## src/rtl/gray_conv_arbiter_if.sv

```systemverilog
// Request/result bundle between NREQ producers, the shared Gray converter and its consumer.
// slave is the arbiter's view; master is the view of the surrounding producers/consumer.
interface gray_conv_arbiter_if #(
    parameter int NREQ = 4,
    parameter int W    = 4,
    parameter int IDW  = 2
);
    logic [NREQ-1:0]   req_valid;
    logic [NREQ*W-1:0] req_bin;
    logic [NREQ-1:0]   req_ready;
    logic              out_valid;
    logic              out_ready;
    logic [W-1:0]      out_gray;
    logic [W-1:0]      out_bin;
    logic [IDW-1:0]    out_id;

    modport slave (
        input  req_valid, req_bin, out_ready,
        output req_ready, out_valid, out_gray, out_bin, out_id
    );

    modport master (
        output req_valid, req_bin, out_ready,
        input  req_ready, out_valid, out_gray, out_bin, out_id
    );
endinterface

```

## src/rtl/gray_conv_arbiter.sv

```systemverilog
// Round-robin arbiter feeding one shared binary-to-Gray converter with a one-entry output slot.
// Latency: 1 cycle from accepted request to out_valid; 1 result/cycle with out_ready held high.
// Backpressure: no grant while the slot is full and out_ready=0; drain and refill overlap.
module gray_conv_arbiter #(
    parameter int NREQ = 4,
    parameter int W    = 4,
    parameter int IDW  = 2
) (
    input  logic                clk,
    input  logic                rst_n,
    gray_conv_arbiter_if.slave  bus
);
    typedef enum logic {EMPTY, FULL} state_t;

    state_t         state;
    logic [IDW-1:0] ptr;
    logic [W-1:0]   out_gray_q;
    logic [W-1:0]   out_bin_q;
    logic [IDW-1:0] out_id_q;

    logic            slot_free;
    logic            grant_vld;
    logic [IDW-1:0]  grant_id;
    logic [NREQ-1:0] grant;
    logic [W-1:0]    sel_bin;
    logic [W-1:0]    sel_gray;

    assign slot_free = (state == EMPTY) || bus.out_ready;

    // Rotating search starting at ptr; the first valid requester wins.
    always_comb begin
        int idx;
        idx       = 0;
        grant     = '0;
        grant_id  = '0;
        grant_vld = 1'b0;
        sel_bin   = '0;
        if (slot_free) begin
            for (int k = 0; k < NREQ; k++) begin
                idx = int'(ptr) + k;
                if (idx >= NREQ) idx = idx - NREQ;
                if (!grant_vld && bus.req_valid[idx]) begin
                    grant_vld   = 1'b1;
                    grant_id    = IDW'(idx);
                    grant[idx]  = 1'b1;
                    sel_bin     = bus.req_bin[idx*W +: W];
                end
            end
        end
    end

    assign sel_gray = sel_bin ^ (sel_bin >> 1);

    always_ff @(posedge clk or negedge rst_n) begin
        if (!rst_n) begin
            state      <= EMPTY;
            ptr        <= '0;
            out_gray_q <= '0;
            out_bin_q  <= '0;
            out_id_q   <= '0;
        end else begin
            if (grant_vld) begin
                out_gray_q <= sel_gray;
                out_bin_q  <= sel_bin;
                out_id_q   <= grant_id;
                ptr        <= (grant_id == IDW'(NREQ - 1)) ? '0 : grant_id + IDW'(1);
            end
            unique case (state)
                EMPTY:   if (grant_vld) state <= FULL;
                FULL:    if (!grant_vld && bus.out_ready) state <= EMPTY;
                default: state <= EMPTY;
            endcase
        end
    end

    // Outputs come straight from registers; only req_ready is combinational.
    assign bus.req_ready = grant;
    assign bus.out_valid = (state == FULL);
    assign bus.out_gray  = out_gray_q;
    assign bus.out_bin   = out_bin_q;
    assign bus.out_id    = out_id_q;
endmodule

```

## src/flat_wrapper.sv

```systemverilog
// flat-port wrapper written by rule: the top's interface ports become plain ports
module gray_conv_arbiter_flat 
#(
    parameter int NREQ = 4,
    parameter int W    = 4,
    parameter int IDW  = 2
)
  (clk, rst_n, bus_req_valid, bus_req_bin, bus_out_ready, bus_req_ready, bus_out_valid, bus_out_gray, bus_out_bin, bus_out_id);
  gray_conv_arbiter_if #(.NREQ(NREQ), .W(W), .IDW(IDW)) bus_i ();
  input  logic clk;
  input  logic rst_n;
  input wire logic [$bits(bus_i.req_valid)-1:0] bus_req_valid;
  input wire logic [$bits(bus_i.req_bin)-1:0] bus_req_bin;
  input wire logic [$bits(bus_i.out_ready)-1:0] bus_out_ready;
  output wire logic [$bits(bus_i.req_ready)-1:0] bus_req_ready;
  output wire logic [$bits(bus_i.out_valid)-1:0] bus_out_valid;
  output wire logic [$bits(bus_i.out_gray)-1:0] bus_out_gray;
  output wire logic [$bits(bus_i.out_bin)-1:0] bus_out_bin;
  output wire logic [$bits(bus_i.out_id)-1:0] bus_out_id;
  assign bus_i.req_valid = bus_req_valid;
  assign bus_i.req_bin = bus_req_bin;
  assign bus_i.out_ready = bus_out_ready;
  assign bus_req_ready = bus_i.req_ready;
  assign bus_out_valid = bus_i.out_valid;
  assign bus_out_gray = bus_i.out_gray;
  assign bus_out_bin = bus_i.out_bin;
  assign bus_out_id = bus_i.out_id;
  gray_conv_arbiter #(.NREQ(NREQ), .W(W), .IDW(IDW)) u_core (.clk(clk), .rst_n(rst_n), .bus(bus_i));
endmodule
```

## config.mk

```make
export PLATFORM = asap7
export DESIGN_NAME = gray_conv_arbiter_flat
export DESIGN_NICKNAME = d
export VERILOG_FILES = /design/src/rtl/gray_conv_arbiter_if.sv /design/src/rtl/gray_conv_arbiter.sv /design/src/flat_wrapper.sv
export SDC_FILE = /design/constraint.sdc
export NUM_CORES = 1
export LEC_CHECK = 0
export BUFFER_PORTS_ARGS = -buffer_cell BUFx2_ASAP7_75t_R
export CAP_MARGIN = 40
export CORE_MARGIN = 1.2
export CORE_UTILIZATION = 45
export CORNER = BC
export DETAILED_ROUTE_END_ITERATION = 10
export PLACE_DENSITY = 0.69
export SYNTH_ARGS = -nofsm -noshare
export SYNTH_HDL_FRONTEND = slang
export SYNTH_SLANG_ARGS = --single-unit
```

## constraint.sdc

```tcl
# times in ps, capacitances in fF
create_clock -name clk -period 257 [get_ports clk]
set_input_delay 25.7 -clock clk [delete_from_list [all_inputs] [get_ports clk]]
set_output_delay 25.7 -clock clk [all_outputs]
set_load 0.5 [all_outputs]
```

## asap7_excerpts/config.mk

```make
# From asap7/config.mk (excerpt)
# The design's config.mk overrides what is set with ?=.
export DONT_USE_CELLS          = *x1p*_ASAP7* *xp*_ASAP7*
export DONT_USE_CELLS          += SDF* ICG*
export PLACE_DENSITY ?= 0.60
export MIN_ROUTING_LAYER       ?= M2
export MIN_CLK_ROUTING_LAYER   ?= M4
export MAX_ROUTING_LAYER       ?= M7
```

## asap7_excerpts/tech.lef

```lef
# From asap7/lef/asap7_tech_1x_201209.lef (excerpt)
LAYER M1
  TYPE ROUTING ;
  DIRECTION VERTICAL ;
  PITCH 0.036 ;
  WIDTH 0.018 ;
END M1
LAYER M2
  TYPE ROUTING ;
  DIRECTION HORIZONTAL ;
  WIDTH 0.018 ;
  PITCH 0.045 0.036 ;
END M2
LAYER M3
  TYPE ROUTING ;
  DIRECTION VERTICAL ;
  PITCH 0.036 ;
  WIDTH 0.018 ;
END M3
LAYER M4
  TYPE ROUTING ;
  DIRECTION HORIZONTAL ;
  PITCH 0.048 ;
  WIDTH 0.024 ;
END M4
LAYER M5
  TYPE ROUTING ;
  DIRECTION VERTICAL ;
  PITCH 0.048 ;
  WIDTH 0.024 ;
END M5
LAYER M6
  TYPE ROUTING ;
  DIRECTION HORIZONTAL ;
  PITCH 0.064 ;
  WIDTH 0.032 ;
END M6
LAYER M7
  TYPE ROUTING ;
  DIRECTION VERTICAL ;
  PITCH 0.064 ;
  WIDTH 0.032 ;
  TYPE ROUTING ;
  DIRECTION VERTICAL ;
END M7
# From asap7/lef/asap7sc7p5t_28_R_1x_220121a.lef (excerpt)
SITE asap7sc7p5t
  CLASS CORE ;
  SIZE 0.054 BY 0.270 ;
END asap7sc7p5t
```

## asap7_excerpts/setRC.tcl

```tcl
# From asap7/setRC.tcl (excerpt)
# kohm/um and fF/um, for estimates until the routed wires are extracted.
set_layer_rc -layer M2 -resistance 4.62311E-02 -capacitance 1.84542E-01
set_layer_rc -layer M3 -resistance 3.63251E-02 -capacitance 1.53955E-01
set_layer_rc -layer M4 -resistance 2.03083E-02 -capacitance 1.89434E-01
set_layer_rc -layer M5 -resistance 1.93005E-02 -capacitance 1.71593E-01
set_layer_rc -layer M6 -resistance 1.18619E-02 -capacitance 1.76146E-01
set_layer_rc -layer M7 -resistance 1.25311E-02 -capacitance 1.47030E-01
set_wire_rc -signal -resistance 3.23151E-02 -capacitance 1.73323E-01
set_wire_rc -clock -resistance 5.13971E-02 -capacitance 1.44549E-01
```

## asap7_excerpts/cells.lib

```liberty
/* Excerpt of the cell library that the flow read, with its values unchanged. It holds, for a
   selection of cell families, the type with the most total area after synthesis of run 1. Some
   cells of the worst setup path after layout of run 1 are included. Some of that path's arcs have
   their delay table, with only the index points near the path's slews and loads. Units and nominal
   conditions, the same in each file, are given once. Other cells, attributes and tables are
   omitted. */
/* asap7/lib/NLDM/asap7sc7p5t_AO_RVT_FF_nldm_211120.lib.gz */
library (asap7sc7p5t_AO_RVT_FF_nldm_211120) {
  delay_model : table_lookup;
  capacitive_load_unit (1,ff);
  leakage_power_unit : "1pW";
  time_unit : "1ps";
  voltage_unit : "1V";
  nom_temperature : 0;
  nom_voltage : 0.77;
  operating_conditions (PVT_0P77V_0C) {
    process : 1;
    temperature : 0;
    voltage : 0.77;
  }
  cell (AO21x1_ASAP7_75t_R) {
    area : 0.08748;
    leakage_power () {
      value : 82.0151;
    }
    pin (Y) {
      direction : output;
      function : "(A1 * A2) + (B)";
    }
    pin (A1) {
      direction : input;
      capacitance : 0.620008;
    }
    pin (A2) {
      direction : input;
      capacitance : 0.634173;
    }
    pin (B) {
      direction : input;
      capacitance : 0.634463;
    }
  }
}
/* asap7/lib/NLDM/asap7sc7p5t_INVBUF_RVT_FF_nldm_220122.lib.gz */
library (asap7sc7p5t_INVBUF_RVT_FF_nldm_211120) {
  lu_table_template (delay_template_7x7_x1) {
    variable_1 : input_net_transition;
    variable_2 : total_output_net_capacitance;
  }
  cell (BUFx6f_ASAP7_75t_R) {
    area : 0.1458;
    pin (Y) {
      direction : output;
      function : "A";
      timing () {
        related_pin : "A";
        timing_sense : positive_unate;
        timing_type : combinational;
        cell_fall (delay_template_7x7_x1) {
          index_1 ("5, 10, 20");
          index_2 ("2.88, 5.76, 11.52, 23.04");
          values ( \
            "11.6621, 13.293, 16.0337, 20.8956", \
            "13.3651, 14.9841, 17.745, 22.5971", \
            "16.4406, 18.0847, 20.795, 25.6444" \
          );
        }
      }
    }
    pin (A) {
      direction : input;
      capacitance : 1.33316;
    }
  }
}
/* asap7/lib/NLDM/asap7sc7p5t_OA_RVT_FF_nldm_211120.lib.gz */
library (asap7sc7p5t_OA_RVT_FF_nldm_211120) {
  cell (OA211x2_ASAP7_75t_R) {
    area : 0.11664;
    leakage_power () {
      value : 109.87;
    }
    pin (Y) {
      direction : output;
      function : "(A1 * B * C) + (A2 * B * C)";
    }
    pin (A1) {
      direction : input;
      capacitance : 0.541166;
    }
    pin (A2) {
      direction : input;
      capacitance : 0.570419;
    }
    pin (B) {
      direction : input;
      capacitance : 0.437017;
    }
    pin (C) {
      direction : input;
      capacitance : 0.447261;
    }
  }
}
/* asap7/lib/NLDM/asap7sc7p5t_SIMPLE_RVT_FF_nldm_211120.lib.gz */
library (asap7sc7p5t_SIMPLE_RVT_FF_nldm_250407) {
  lu_table_template (delay_template_7x7) {
    variable_1 : input_net_transition;
    variable_2 : total_output_net_capacitance;
  }
  cell (AND2x2_ASAP7_75t_R) {
    area : 0.08748;
    cell_leakage_power : 91.3895;
    leakage_power () {
      value : 91.3895;
    }
    pin (Y) {
      direction : output;
      function : "(A * B)";
    }
    pin (A) {
      direction : input;
      capacitance : 0.565527;
    }
    pin (B) {
      direction : input;
      capacitance : 0.577011;
    }
  }
  cell (AND3x1_ASAP7_75t_R) {
    area : 0.08748;
    pin (Y) {
      direction : output;
      function : "(A * B * C)";
      timing () {
        related_pin : "B";
        timing_sense : positive_unate;
        timing_type : combinational;
        cell_fall (delay_template_7x7) {
          index_1 ("5, 10");
          index_2 ("0.72, 1.44, 2.88");
          values ( \
            "10.8454, 12.7687, 16.2732", \
            "12.4947, 14.4225, 17.9346" \
          );
        }
      }
    }
    pin (A) {
      direction : input;
      capacitance : 0.653322;
    }
    pin (B) {
      direction : input;
      capacitance : 0.612447;
    }
    pin (C) {
      direction : input;
      capacitance : 0.645417;
    }
  }
  cell (OR4x1_ASAP7_75t_R) {
    area : 0.10206;
    pin (Y) {
      direction : output;
      function : "(A) + (B) + (C) + (D)";
      timing () {
        related_pin : "A";
        timing_sense : positive_unate;
        timing_type : combinational;
        cell_fall (delay_template_7x7) {
          index_1 ("5, 10, 20");
          index_2 ("0.72, 1.44, 2.88");
          values ( \
            "21.6998, 24.5747, 29.284", \
            "22.7491, 25.6279, 30.3266", \
            "25.4538, 28.3186, 33.0125" \
          );
        }
      }
    }
    pin (A) {
      direction : input;
      capacitance : 0.65693;
    }
    pin (B) {
      direction : input;
      capacitance : 0.613645;
    }
    pin (C) {
      direction : input;
      capacitance : 0.612334;
    }
    pin (D) {
      direction : input;
      capacitance : 0.630443;
    }
  }
}
/* asap7/lib/NLDM/asap7sc7p5t_SEQ_RVT_FF_nldm_220123.lib */
library (asap7sc7p5t_SEQ_RVT_FF_nldm_220123) {
  lu_table_template (delay_template_7x7) {
    variable_1 : input_net_transition;
    variable_2 : total_output_net_capacitance;
  }
  cell (DFFASRHQNx1_ASAP7_75t_R) {
    area : 0.37908;
    leakage_power () {
      value : 190.671;
    }
    pin (QN) {
      direction : output;
      function : "IQN";
      timing () {
        related_pin : "CLK";
        timing_sense : non_unate;
        timing_type : rising_edge;
        cell_fall (delay_template_7x7) {
          index_1 ("5, 10, 20");
          index_2 ("0.72, 1.44");
          values ( \
            "36.5224, 40.4407", \
            "38.0546, 41.9779", \
            "40.8568, 44.7739" \
          );
        }
      }
    }
    pin (CLK) {
      direction : input;
      capacitance : 0.503152;
    }
    pin (D) {
      direction : input;
      capacitance : 0.623429;
    }
    pin (RESETN) {
      direction : input;
      capacitance : 0.802909;
    }
    pin (SETN) {
      direction : input;
      capacitance : 1.16446;
    }
    ff (IQN,IQNN) {
      clear : "!SETN";
      clocked_on : "CLK";
      next_state : "!D";
      preset : "!RESETN";
    }
  }
}
```

Use of the excerpt's cells after synthesis of run 1
{"lib_cell": "DFFASRHQNx1", "count": 12, "total_area_um2": 4.549}
{"lib_cell": "AO21x1", "count": 21, "total_area_um2": 1.837}
{"lib_cell": "AND2x2", "count": 20, "total_area_um2": 1.750}
{"lib_cell": "OA211x2", "count": 13, "total_area_um2": 1.516}
{"lib_cell": "OR4x1", "count": 7, "total_area_um2": 0.714}
{"lib_cell": "AND3x1", "count": 7, "total_area_um2": 0.612}
{"lib_cell": "BUFx6f", "count": 4, "total_area_um2": 0.583}
{"lib_cell": "types not in the excerpt (25)", "count": 105, "total_area_um2": 10.191}
{"lib_cell": "all cells", "count": 189, "total_area_um2": 21.753}

Cell delays on the worst setup path of the routed design of run 1
Extracted parasitics: loads include the wires, and delays are computed at the effective capacitance, not at the whole load.
{"block": "layout_launch", "kind": "register -> output", "launch_clk_at_ps": 28.9}
{"lib_cell": "DFFASRHQNx1", "pins": "CLK to QN", "edge_in_out": "rise to fall", "input_wire_delay_ps": 0.0, "input_slew_ps": 15.0, "fanout": 1, "load_fF": 1.43, "cell_delay_ps": 43.3}
{"lib_cell": "BUFx6f", "pins": "A to Y", "edge_in_out": "fall to fall", "input_wire_delay_ps": 0.1, "input_slew_ps": 19.0, "fanout": 4, "load_fF": 8.01, "cell_delay_ps": 18.4}
{"lib_cell": "BUFx6f", "pins": "A to Y", "edge_in_out": "fall to fall", "input_wire_delay_ps": 1.2, "input_slew_ps": 11.7, "fanout": 3, "load_fF": 3.80, "cell_delay_ps": 14.2}
{"lib_cell": "OR4x1", "pins": "A to Y", "edge_in_out": "fall to fall", "input_wire_delay_ps": 0.5, "input_slew_ps": 7.1, "fanout": 1, "load_fF": 1.25, "cell_delay_ps": 24.2}
{"lib_cell": "AND3x4", "pins": "B to Y", "edge_in_out": "fall to fall", "input_wire_delay_ps": 0.2, "input_slew_ps": 12.9, "fanout": 3, "load_fF": 2.55, "cell_delay_ps": 20.9}
{"lib_cell": "AND3x1", "pins": "B to Y", "edge_in_out": "fall to fall", "input_wire_delay_ps": 0.3, "input_slew_ps": 8.4, "fanout": 1, "load_fF": 0.78, "cell_delay_ps": 12.1}
{"lib_cell": "AO221x2", "pins": "C to Y", "edge_in_out": "fall to fall", "input_wire_delay_ps": 0.1, "input_slew_ps": 6.7, "fanout": 4, "load_fF": 5.23, "cell_delay_ps": 32.3}
{"lib_cell": "AND2x2", "pins": "B to Y", "edge_in_out": "fall to fall", "input_wire_delay_ps": 1.0, "input_slew_ps": 21.3, "fanout": 1, "load_fF": 0.75, "cell_delay_ps": 18.0}
{"lib_cell": "BUFx3", "pins": "A to Y", "edge_in_out": "fall to fall", "input_wire_delay_ps": 0.0, "input_slew_ps": 5.7, "fanout": 1, "load_fF": 0.68, "cell_delay_ps": 11.5}
{"block": "layout_path_end", "arrival_ps": 227.3, "required_time_ps": 231.3, "slack_ps": 4.0}

==> flow_metrics.tcl, run 1 <==
set metrics [dict create \
    syn_avg_cell_area_um2 0.115 \
    setup_tns_ps 0 \
    totalWireLength_um 443 \
    final_hold_viol_count 0 \
    grt_max_degree 25 \
    min_path_type "in -> async" \
    grt_pass1_wl_um 721 \
    outcome "complete, no violations" \
    async_flop_share_pct 100 \
    dpl_worst_slack_ps 18.1 \
    die_h_um 9.35 \
    seq_area_frac_synth_pct 20.9 \
    fin_crit_sh_pct 98.5 \
    dpl.hpwl_um 350 \
    relSlewSlack_pct 87.4 \
    finalMaxSlewViolations 0 \
    fmax_mhz 3950 \
    initial_utilization_pct 47.0 \
    p_leak_nw 15.0 \
    cp.arrival_ps 227 \
    layout_min_cycle_time_ps 253 \
    dieArea_um2 87.5 \
    cts_max_path_buffers 2 \
    first_pass_iters 3 \
    power_density_nw_per_um2 34200 \
    setup_viol 0 \
    yosys.area.top_type "DFFASRHQNx1" \
    peakVddDrop_uv 7040 \
    grt_overflow_total 0 \
    start_kind "flop" \
    synth_ff_type "DFFASRHQNx1" \
    layout-drive-gt1-share_pct 46.9 \
    cts_sinks 12 \
    htree_levels 1 \
    cp.required_ps 231 \
    num_vias 1893 \
    synthesis.yosys.warnings 1 \
    crit_type "reg -> out" \
    cts_tree "built" \
    drt_iter0_drc 34 \
    fin_nets 266 \
    area_growth_pct 24.4 \
    numPortBuffers 37 \
    wl_per_cell_um 1.52 \
    gp_congestion 0.502 \
    coreArea_um2 46.3 \
    skew_ps 1.31 \
    cts_root_buf "BUFx2" \
    syn_area_um2 21.8 \
    cp-end-kind "primary output" \
    crit_fanout 4 \
    mostFrequentLayoutCell "BUFx2" \
    synth.top_cells.by_area "DFFASRHQNx1 21%, AO21x1 8.4%, AND2x2 8.0%, AOI21x1 7.5%, OA211x2 7.0%" \
    rows 25 \
    clk_pin_slew_ps 15 \
    ys_ff_latch 12 \
    drt.antenna.violating_nets 0 \
    ios 38 \
    total_power_mw 0.927 \
    drcViolationCount 0 \
    via_per_inst 6.51 \
    track_usage_pct 6.14 \
    final_cell_mix "40 x BUFx2, 21 x AO21x1, 20 x INVx1, 20 x AND2x2, 14 x AOI21x1" \
    rsz0062_at_grt "true" \
    cap_violations 0 \
    fin_ws_ps 3.98 \
    ys_types 32 \
    die_w_um 9.35 \
    cts_buffers 3 \
    yosysTopAreaCellShare_pct 20.9 \
    syn-instance-count 189 \
    clock_latency_ps 29 \
    worstMarginPinSlew_ps 40.2 \
    antennaDiodeCount 0 \
    grt_pass1_vias 1718 \
]
-- worst max-delay path, cell delays in order (launching register included) --
cell and delay, ps:
DFFASRHQNx1 43, BUFx6f 18, BUFx6f 14, OR4x1 24, AND3x4 21, AND3x1 12, AO221x2 32, AND2x2 18
BUFx3 12
-- repair_timing --
action,in CTS,in global routing
gates resized for setup,2,7
pin swaps,2,5
gates cloned,0,0
endpoints found under the setup margin,3,3
hold buffers,1,0
setup buffers,7,3
hold endpoints to repair,12,0
-- cell usage after synthesis (2+ instances only) --
cell         number
AO21x1           21
AND2x2           20
INVx1            20
AOI21x1          14
OA211x2          13
DFFASRHQNx1      12
NAND2x1           9
BUFx2             8
OA21x2            8
AND3x1            7
OR4x1             7
NOR2x1            6
OR3x1             6
AOI211x1          5
AO221x1           4
BUFx6f            4
OR2x2             4
BUFx3             3
XOR2x2            3
NAND3x1           2
OAI22x1           2
-- metal layers --
layer	GRT usage [%]	routed length, um	up-vias
M7	0	0	-
M6	0	0	0
M5	2.23	20	0
M4	1.31	39	18
M3	12.2	214	103
M2	14.0	168	1014
M1	-	-	758
-- cell families (layout without fill, tap and decap cells) --
| family | Yosys count | after routing | share of synthesized area (%) |
|---|---|---|---|
| AO/OA/AOI/OAI | 72 | 72 | 38.1 |
| buffers and inverters | 38 | 79 | 11.8 |
| XOR/XNOR | 3 | 3 | 2.21 |
| other | 1 | 12 | 0.201 |
| flip-flops | 12 | 12 | 20.9 |
| AND/OR/NAND/NOR | 63 | 63 | 26.8 |
-- sequential cells by signal (all words and copies together), names as in the netlist --
name	flops
u_core.bus.out_id	2
u_core.bus.out_bin	4
u_core.ptr	2
u_core.bus.out_valid	1
u_core.bus.out_gray	3
-- where the power goes --
group	total (mW)	internal (mW)	switching [mW]
Clock	0.0373	0.0158	0.0215
Combinational	0.753	0.410	0.343
Sequential	0.136	0.121	0.0155
Total	0.927	0.546	0.380
-- metrics by stage --
stage          util, %  hold WS [ps]  cell area [um2]  instances
2_1_floorplan        -          8.80             22.2        200
3_3_place_gp      55.4          30.4             25.6        278
3_5_place_dp      55.4          30.3             25.6        278
4_1_cts           57.6          8.87             26.7        289
5_1_grt           58.5          10.1             27.1        291
6_report          58.5          8.50             27.1        291
-- cell type report --
class | count | area, um2
Sequential cell | 12 | 4.55
Inverter | 22 | 1.05
Multi-Input combinational cell | 138 | 14.8
Fill cell | 277 | 19.2
Tie cell | 12 | 0.525
Clock buffer | 3 | 0.219
Tap cell | 50 | 1.46
Timing Repair Buffer | 54 | 4.48
-- worst paths after layout --
| path | from | endpoint | slack (ps) | cells after the start |
|---|---|---|---|---|
| max | u_core.ptr[1] | bus_req_ready[2] | 4 | 8 |
| min | rst_n | u_core.bus.out_id[1] | 8 | 2 |
| max reg2reg | u_core.ptr[1] | u_core.bus.out_gray[1] | 9 | 8 |
| min reg2reg | u_core.bus.out_id[0] | u_core.bus.out_id[0] | 39 | 1 |
| max in group asynchronous | rst_n | u_core.bus.out_bin[0] | 238 | 2 |
| min in group clk | bus_out_ready | u_core.bus.out_bin[2] | 17 | 3 |
(Power assumes the default switching activity.)
==> run 2: changes to the inputs <==
Settings changed: MAX_ROUTING_LAYER from default to M5, RECOVER_POWER from default to 100.
==> run 2 against run 1 <==
Effect of this change: power rose by 1.8%; design area rose by 0.16%; maximum frequency fell by 1.3%; core utilization rose by 0.095 points; hold slack got worse by 0.24 ps; sequential cell count did not move; wire length rose by 3.8%; critical path depth did not move; combinational power rose by 2%; non-clock buffer count did not move; sequential share of layout area barely moved; critical path type unchanged; critical endpoint unchanged; largest power group unchanged; highest routed layer unchanged.
==> flow_metrics.tcl, run 2 (synthesized netlist as in run 1, its figures left out) <==
set metrics [dict create \
    ios 38 \
    grt_pass1_vias 1745 \
    intPower_mw 0.560 \
    cts_max_path_buffers 2 \
    via_per_inst 6.31 \
    r2r-start "u_core.ptr[1]" \
    cts_buffers 3 \
    min_path_type "in -> async" \
    area_growth_pct 24.6 \
    layout-drive-gt1-share_pct 46.5 \
    fin_hold_ws_ps 8.26 \
    final_area_um2 27.1 \
    skew_ps 1.48 \
    start_kind "flop" \
    totalWireLength_um 460 \
    cp-end-kind "primary output" \
    fin_nets 266 \
    power.share.switching_pct 40.6 \
    power_density_nw_per_um2 34800 \
    rr_endpoint "u_core.bus.out_gray[0]" \
    pwr-share-comb_pct 81.6 \
    rows 25 \
    wl_per_cell_um 1.58 \
    fmax_mhz 3900 \
    dpl.hpwl_um 356 \
    place_area_um2 25.6 \
    coreArea_um2 46.3 \
    gp_congestion 0.558 \
    grt_pass1_wl_um 755 \
    fin_crit_sh_pct 99.8 \
    crit_type "reg -> out" \
    seq_power_share_pct 14.5 \
    final_cells 291 \
    setup_viol 0 \
    finalMaxSlewViolations 0 \
    drcViolationCount 0 \
    cts_sinks 12 \
    dp_cells 278 \
    die_w_um 9.35 \
    antennaDiodeCount 0 \
    dieArea_um2 87.5 \
    dpl_worst_slack_ps 18.2 \
    num_vias 1836 \
    grt_max_degree 25 \
    numPortBuffers 37 \
    crit_fanout 6 \
    clk_pin_slew_ps 15 \
    drt.antenna.violating_nets 0 \
    mostFrequentLayoutCell "BUFx2" \
    cts_root_buf "BUFx2" \
    layout_min_cycle_time_ps 256 \
    r2r_cells 10 \
    outcome "complete, no violations" \
    final_hold_viol_count 0 \
    reg2reg_slack_ps 9 \
    cap_violations 0 \
    cp.required_ps 231 \
    final_cell_mix "41 x BUFx2, 21 x AO21x1, 20 x INVx1, 20 x AND2x2, 14 x AOI21x1" \
    clock_latency_ps 29 \
    fin_ws_ps 0.603 \
    power_frac_clock_pct 4.0 \
    largest_register_ffs 4 \
    die_h_um 9.35 \
    relSlewSlack_pct 87.7 \
    grt_overflow_total 0 \
    cts_tree "built" \
    setup_tns_ps 0 \
    rsz0062_at_grt "true" \
    htree_levels 1 \
    track_usage_pct 8.34 \
    initial_utilization_pct 47.0 \
    power.switching_mw 0.383 \
    worstMarginPinSlew_ps 39.5 \
    drt_iter0_drc 47 \
    p_leak_nw 15.0 \
    cp.arrival_ps 231 \
    first_pass_iters 2 \
    peakVddDrop_uv 6500 \
]
-- run 2: cell count changes in the layout (fill, tap and decap cells not counted) --
| cell | before | now |
|---|---|---|
| BUFx3 | 12 | 9 |
| AND3x2 | 0 | 1 |
| AND3x4 | 1 | 0 |
| BUFx12f | 0 | 1 |
| BUFx2 | 40 | 41 |
| BUFx6f | 5 | 6 |
| INVx5 | 0 | 1 |
| INVx6 | 1 | 0 |
| NOR2x1 | 5 | 6 |
| NOR2x2 | 2 | 1 |
-- run 2: repair_timing --
action / CTS / global route
pin swaps: 5 / 2
resized for setup: 2 / 5
setup buffers: 6 / 2
hold buffers: 1 / 0
endpoints found under the hold margin: 12 / 0
setup endpoints to repair: 3 / 3
cloned: 0 / 1
-- run 2: metrics by stage --
step / power [mW] / utilization [%]
CTS: 0.918 / 57.6
detailed placement: 0.838 / 55.4
global route: 0.984 / 58.6
finish: 0.943 / 58.6
floorplan: 0.755 / -
global placement: 0.835 / 55.4
-- run 2: power groups by stage --
stage               clock (mW)  sequential [mW]  combinational, mW
finish                  0.0375            0.136              0.769
detailed placement           0            0.144              0.694
floorplan                    0            0.136              0.619
CTS                     0.0376            0.136              0.744
global route            0.0399            0.138              0.807
global placement             0            0.143              0.691
-- run 2: how the worst max path moves through the flow --
stage,slack [ps],to,from
2_1_floorplan,25,u_core.bus.out_gray[1],u_core.ptr[1]
3_3_place_gp,20,u_core.bus.out_gray[0],u_core.ptr[1]
3_5_place_dp,18,u_core.bus.out_gray[0],u_core.ptr[1]
4_1_cts,0.2,bus_req_ready[2],u_core.ptr[1]
5_1_grt,-5,bus_req_ready[2],u_core.ptr[1]
6_report,0.6,bus_req_ready[2],u_core.ptr[1]
-- run 2: critical path, stage by stage, from the launching register on --
cell,delay (ps)
DFFASRHQNx1,43
BUFx6f,17
INVx5,7
OR4x1,23
OA33x2,28
OA21x2,17
AO221x2,33
AND2x2,18
BUFx3,12
-- run 2: per-layer routing --
layer,vias to the layer above,part of all wire [%],wire [um],GRT usage [%]
M1,758,-,-,-
M2,978,41,188,14.6
M3,81,50,231,13.6
M4,19,4.6,21,0.513
M5,0,3.9,18,2.13
M6,0,0,0,-
M7,-,0,0,-
-- run 2: layout make-up --
class	instances	area [um2]
Timing Repair Buffer	54	4.69
Inverter	22	1.04
Tap cell	50	1.46
Sequential cell	12	4.55
Tie cell	12	0.525
Fill cell	282	19.2
Multi-Input combinational cell	138	14.6
Clock buffer	3	0.219
==> run 3: changes to the inputs <==
Settings changed: CORE_UTILIZATION 45 to 29, PLACE_DENSITY 0.69 to 0.5.
==> run 3 against run 2 <==
Effect of this change: clock power is 52% higher; combinational power rose by 2%; critical endpoint unchanged; sequential cell count did not move; global-route usage shrank 1.7 points; sequential share of layout area is 0.48 points lower; highest routed layer unchanged; hold slack worse by 1.3 ps; critical path depth unchanged; wire length is 10% higher.
==> flow_metrics.tcl, run 3 (synthesized netlist as in run 1, its figures left out) <==
set metrics [dict create \
    grt_max_degree 26 \
    power_frac_clock_pct 5.8 \
    fin_crit_sh_pct 99.9 \
    cts_tree "built" \
    drcViolationCount 0 \
    relSlewSlack_pct 87.7 \
    final_cells 306 \
    crit_fanout 7 \
    rows 31 \
    num_vias 1857 \
    peakVddDrop_uv 4930 \
    fin_nets 268 \
    cap_violations 0 \
    power.switching_mw 0.395 \
    dpl.hpwl_um 385 \
    ios 38 \
    min_path_type "in -> async" \
    fin_ws_ps 0.173 \
    cp.arrival_ps 231 \
    route.m3.wl_um 237 \
    track_usage_pct 6.67 \
    die_h_um 11.1 \
    clock_latency_ps 31 \
    r2r_cells 9 \
    dieArea_um2 122 \
    gp_congestion 0.579 \
    skew_ps 2.49 \
    finalMaxSlewViolations 0 \
    cp-end-kind "primary output" \
    cts_sinks 12 \
    nFillCells 384 \
    pwr-share-comb_pct 80.2 \
    power_density_nw_per_um2 35000 \
    crit_type "reg -> out" \
    coreArea_um2 71.9 \
    wl_per_cell_um 1.65 \
    drt_iter0_drc 15 \
    initial_utilization_pct 30.3 \
    setup_tns_ps 0 \
    setup_viol 0 \
    r2r-start "u_core.ptr[1]" \
    dp_cells 290 \
    die_w_um 11.1 \
    grt_pass1_wl_um 846 \
    layout-drive-gt1-share_pct 47.5 \
    antennaDiodeCount 0 \
    numPortBuffers 37 \
    mostFrequentLayoutCell "BUFx2" \
    seq_power_share_pct 14.0 \
    final_util_pct 38.8 \
    cp-endpoint "bus_req_ready[2]" \
    fmax_mhz 3890 \
    drt.antenna.violating_nets 0 \
    startpoint "u_core.ptr[1]" \
    total_power_mw 0.978 \
    htree_levels 1 \
    reg2reg_slack_ps 10 \
    cp.required_ps 231 \
    cts_buffers 3 \
    dpl_worst_slack_ps 15.1 \
    largest_register_ffs 4 \
    first_pass_iters 3 \
    final_hold_viol_count 0 \
    via_per_inst 6.07 \
    rsz0062_at_grt "true" \
    layout_min_cycle_time_ps 257 \
    cts_max_path_buffers 2 \
    grt_overflow_total 0 \
    clk_pin_slew_ps 17 \
    area_growth_pct 28.3 \
    totalWireLength_um 506 \
    worstMarginPinSlew_ps 39.3 \
    grt_pass1_vias 1832 \
    outcome "complete, no violations" \
    rr_endpoint "u_core.bus.out_gray[2]" \
    final_cell_mix "41 x BUFx2, 21 x AO21x1, 20 x INVx1" \
    power.share.switching_pct 40.4 \
    start_kind "flop" \
    intPower_mw 0.583 \
    p_leak_nw 15.5 \
    drt-m2-wl_um 226 \
    cts_root_buf "BUFx2" \
    m4RoutedLength_um 23 \
]
run 3: per-stage QoR:
stage	hold slack (ps)	cell area, um2
after floorplan	8.80	22.2
after global placement	29.6	26.0
after detailed placement	30.0	26.0
after CTS	7.08	27.6
after global routing	8.97	27.9
final	6.92	27.9
run 3: cell type report:
cell class | count | area [um2] | area share, %
Timing Repair Buffer | 56 | 4.84 | 17.3
Clock buffer | 4 | 0.394 | 1.41
Inverter | 22 | 1.05 | 3.76
Multi-Input combinational cell | 138 | 14.7 | 52.8
Tap cell | 62 | 1.81 | 6.48
Tie cell | 12 | 0.525 | 1.88
Sequential cell | 12 | 4.55 | 16.3
run 3: routing by layer:
layer  up-vias  GRT usage (%)  share of wire (%)
M3          80           9.75                 47
M2         997           12.8                 45
M6           0              -                  0
M7           -              -                  0
M5           0           1.46                3.8
M4          17          0.948                4.5
M1         763              -                  -
run 3: worst max-delay path, stage by stage, from the launching register on:
cell and delay [ps]:
DFFASRHQNx1 43, BUFx6f 18, INVx5 9, OR4x1 27
OA33x2 28, OA21x2 14, AO221x2 30, AND2x2 18
BUFx2 12
run 3: worst min-delay path by stage:
stage                                        to  slack (ps)  startpoint  cells past startpoint
final                      u_core.bus.out_id[0]           7       rst_n                      2
after global routing              u_core.ptr[1]           9       rst_n                      2
after CTS                  u_core.bus.out_id[0]           7       rst_n                      2
after detailed placement   u_core.bus.out_id[1]          30       rst_n                      1
after global placement     u_core.bus.out_id[1]          30       rst_n                      1
after floorplan           u_core.bus.out_bin[0]           9       rst_n                      0
run 3: power groups by stage:
stage | logic (mW) | clock network, mW | registers [mW]
2_1_floorplan | 0.619 | 0 | 0.136
4_1_cts | 0.772 | 0.0579 | 0.137
3_3_place_gp | 0.709 | 0 | 0.139
5_1_grt | 0.825 | 0.0595 | 0.139
3_5_place_dp | 0.710 | 0 | 0.140
6_report | 0.784 | 0.0569 | 0.137
run 3: timing repair:
| action | 4_1_cts | 5_1_grt |
|---|---|---|
| hold buffers | 1 | 0 |
| resized for setup | 5 | 4 |
| setup endpoints to repair | 3 | 3 |
| endpoints found under the hold margin | 12 | 0 |
| setup buffers | 9 | 1 |
| gates cloned | 0 | 1 |
| pin swaps | 2 | 3 |
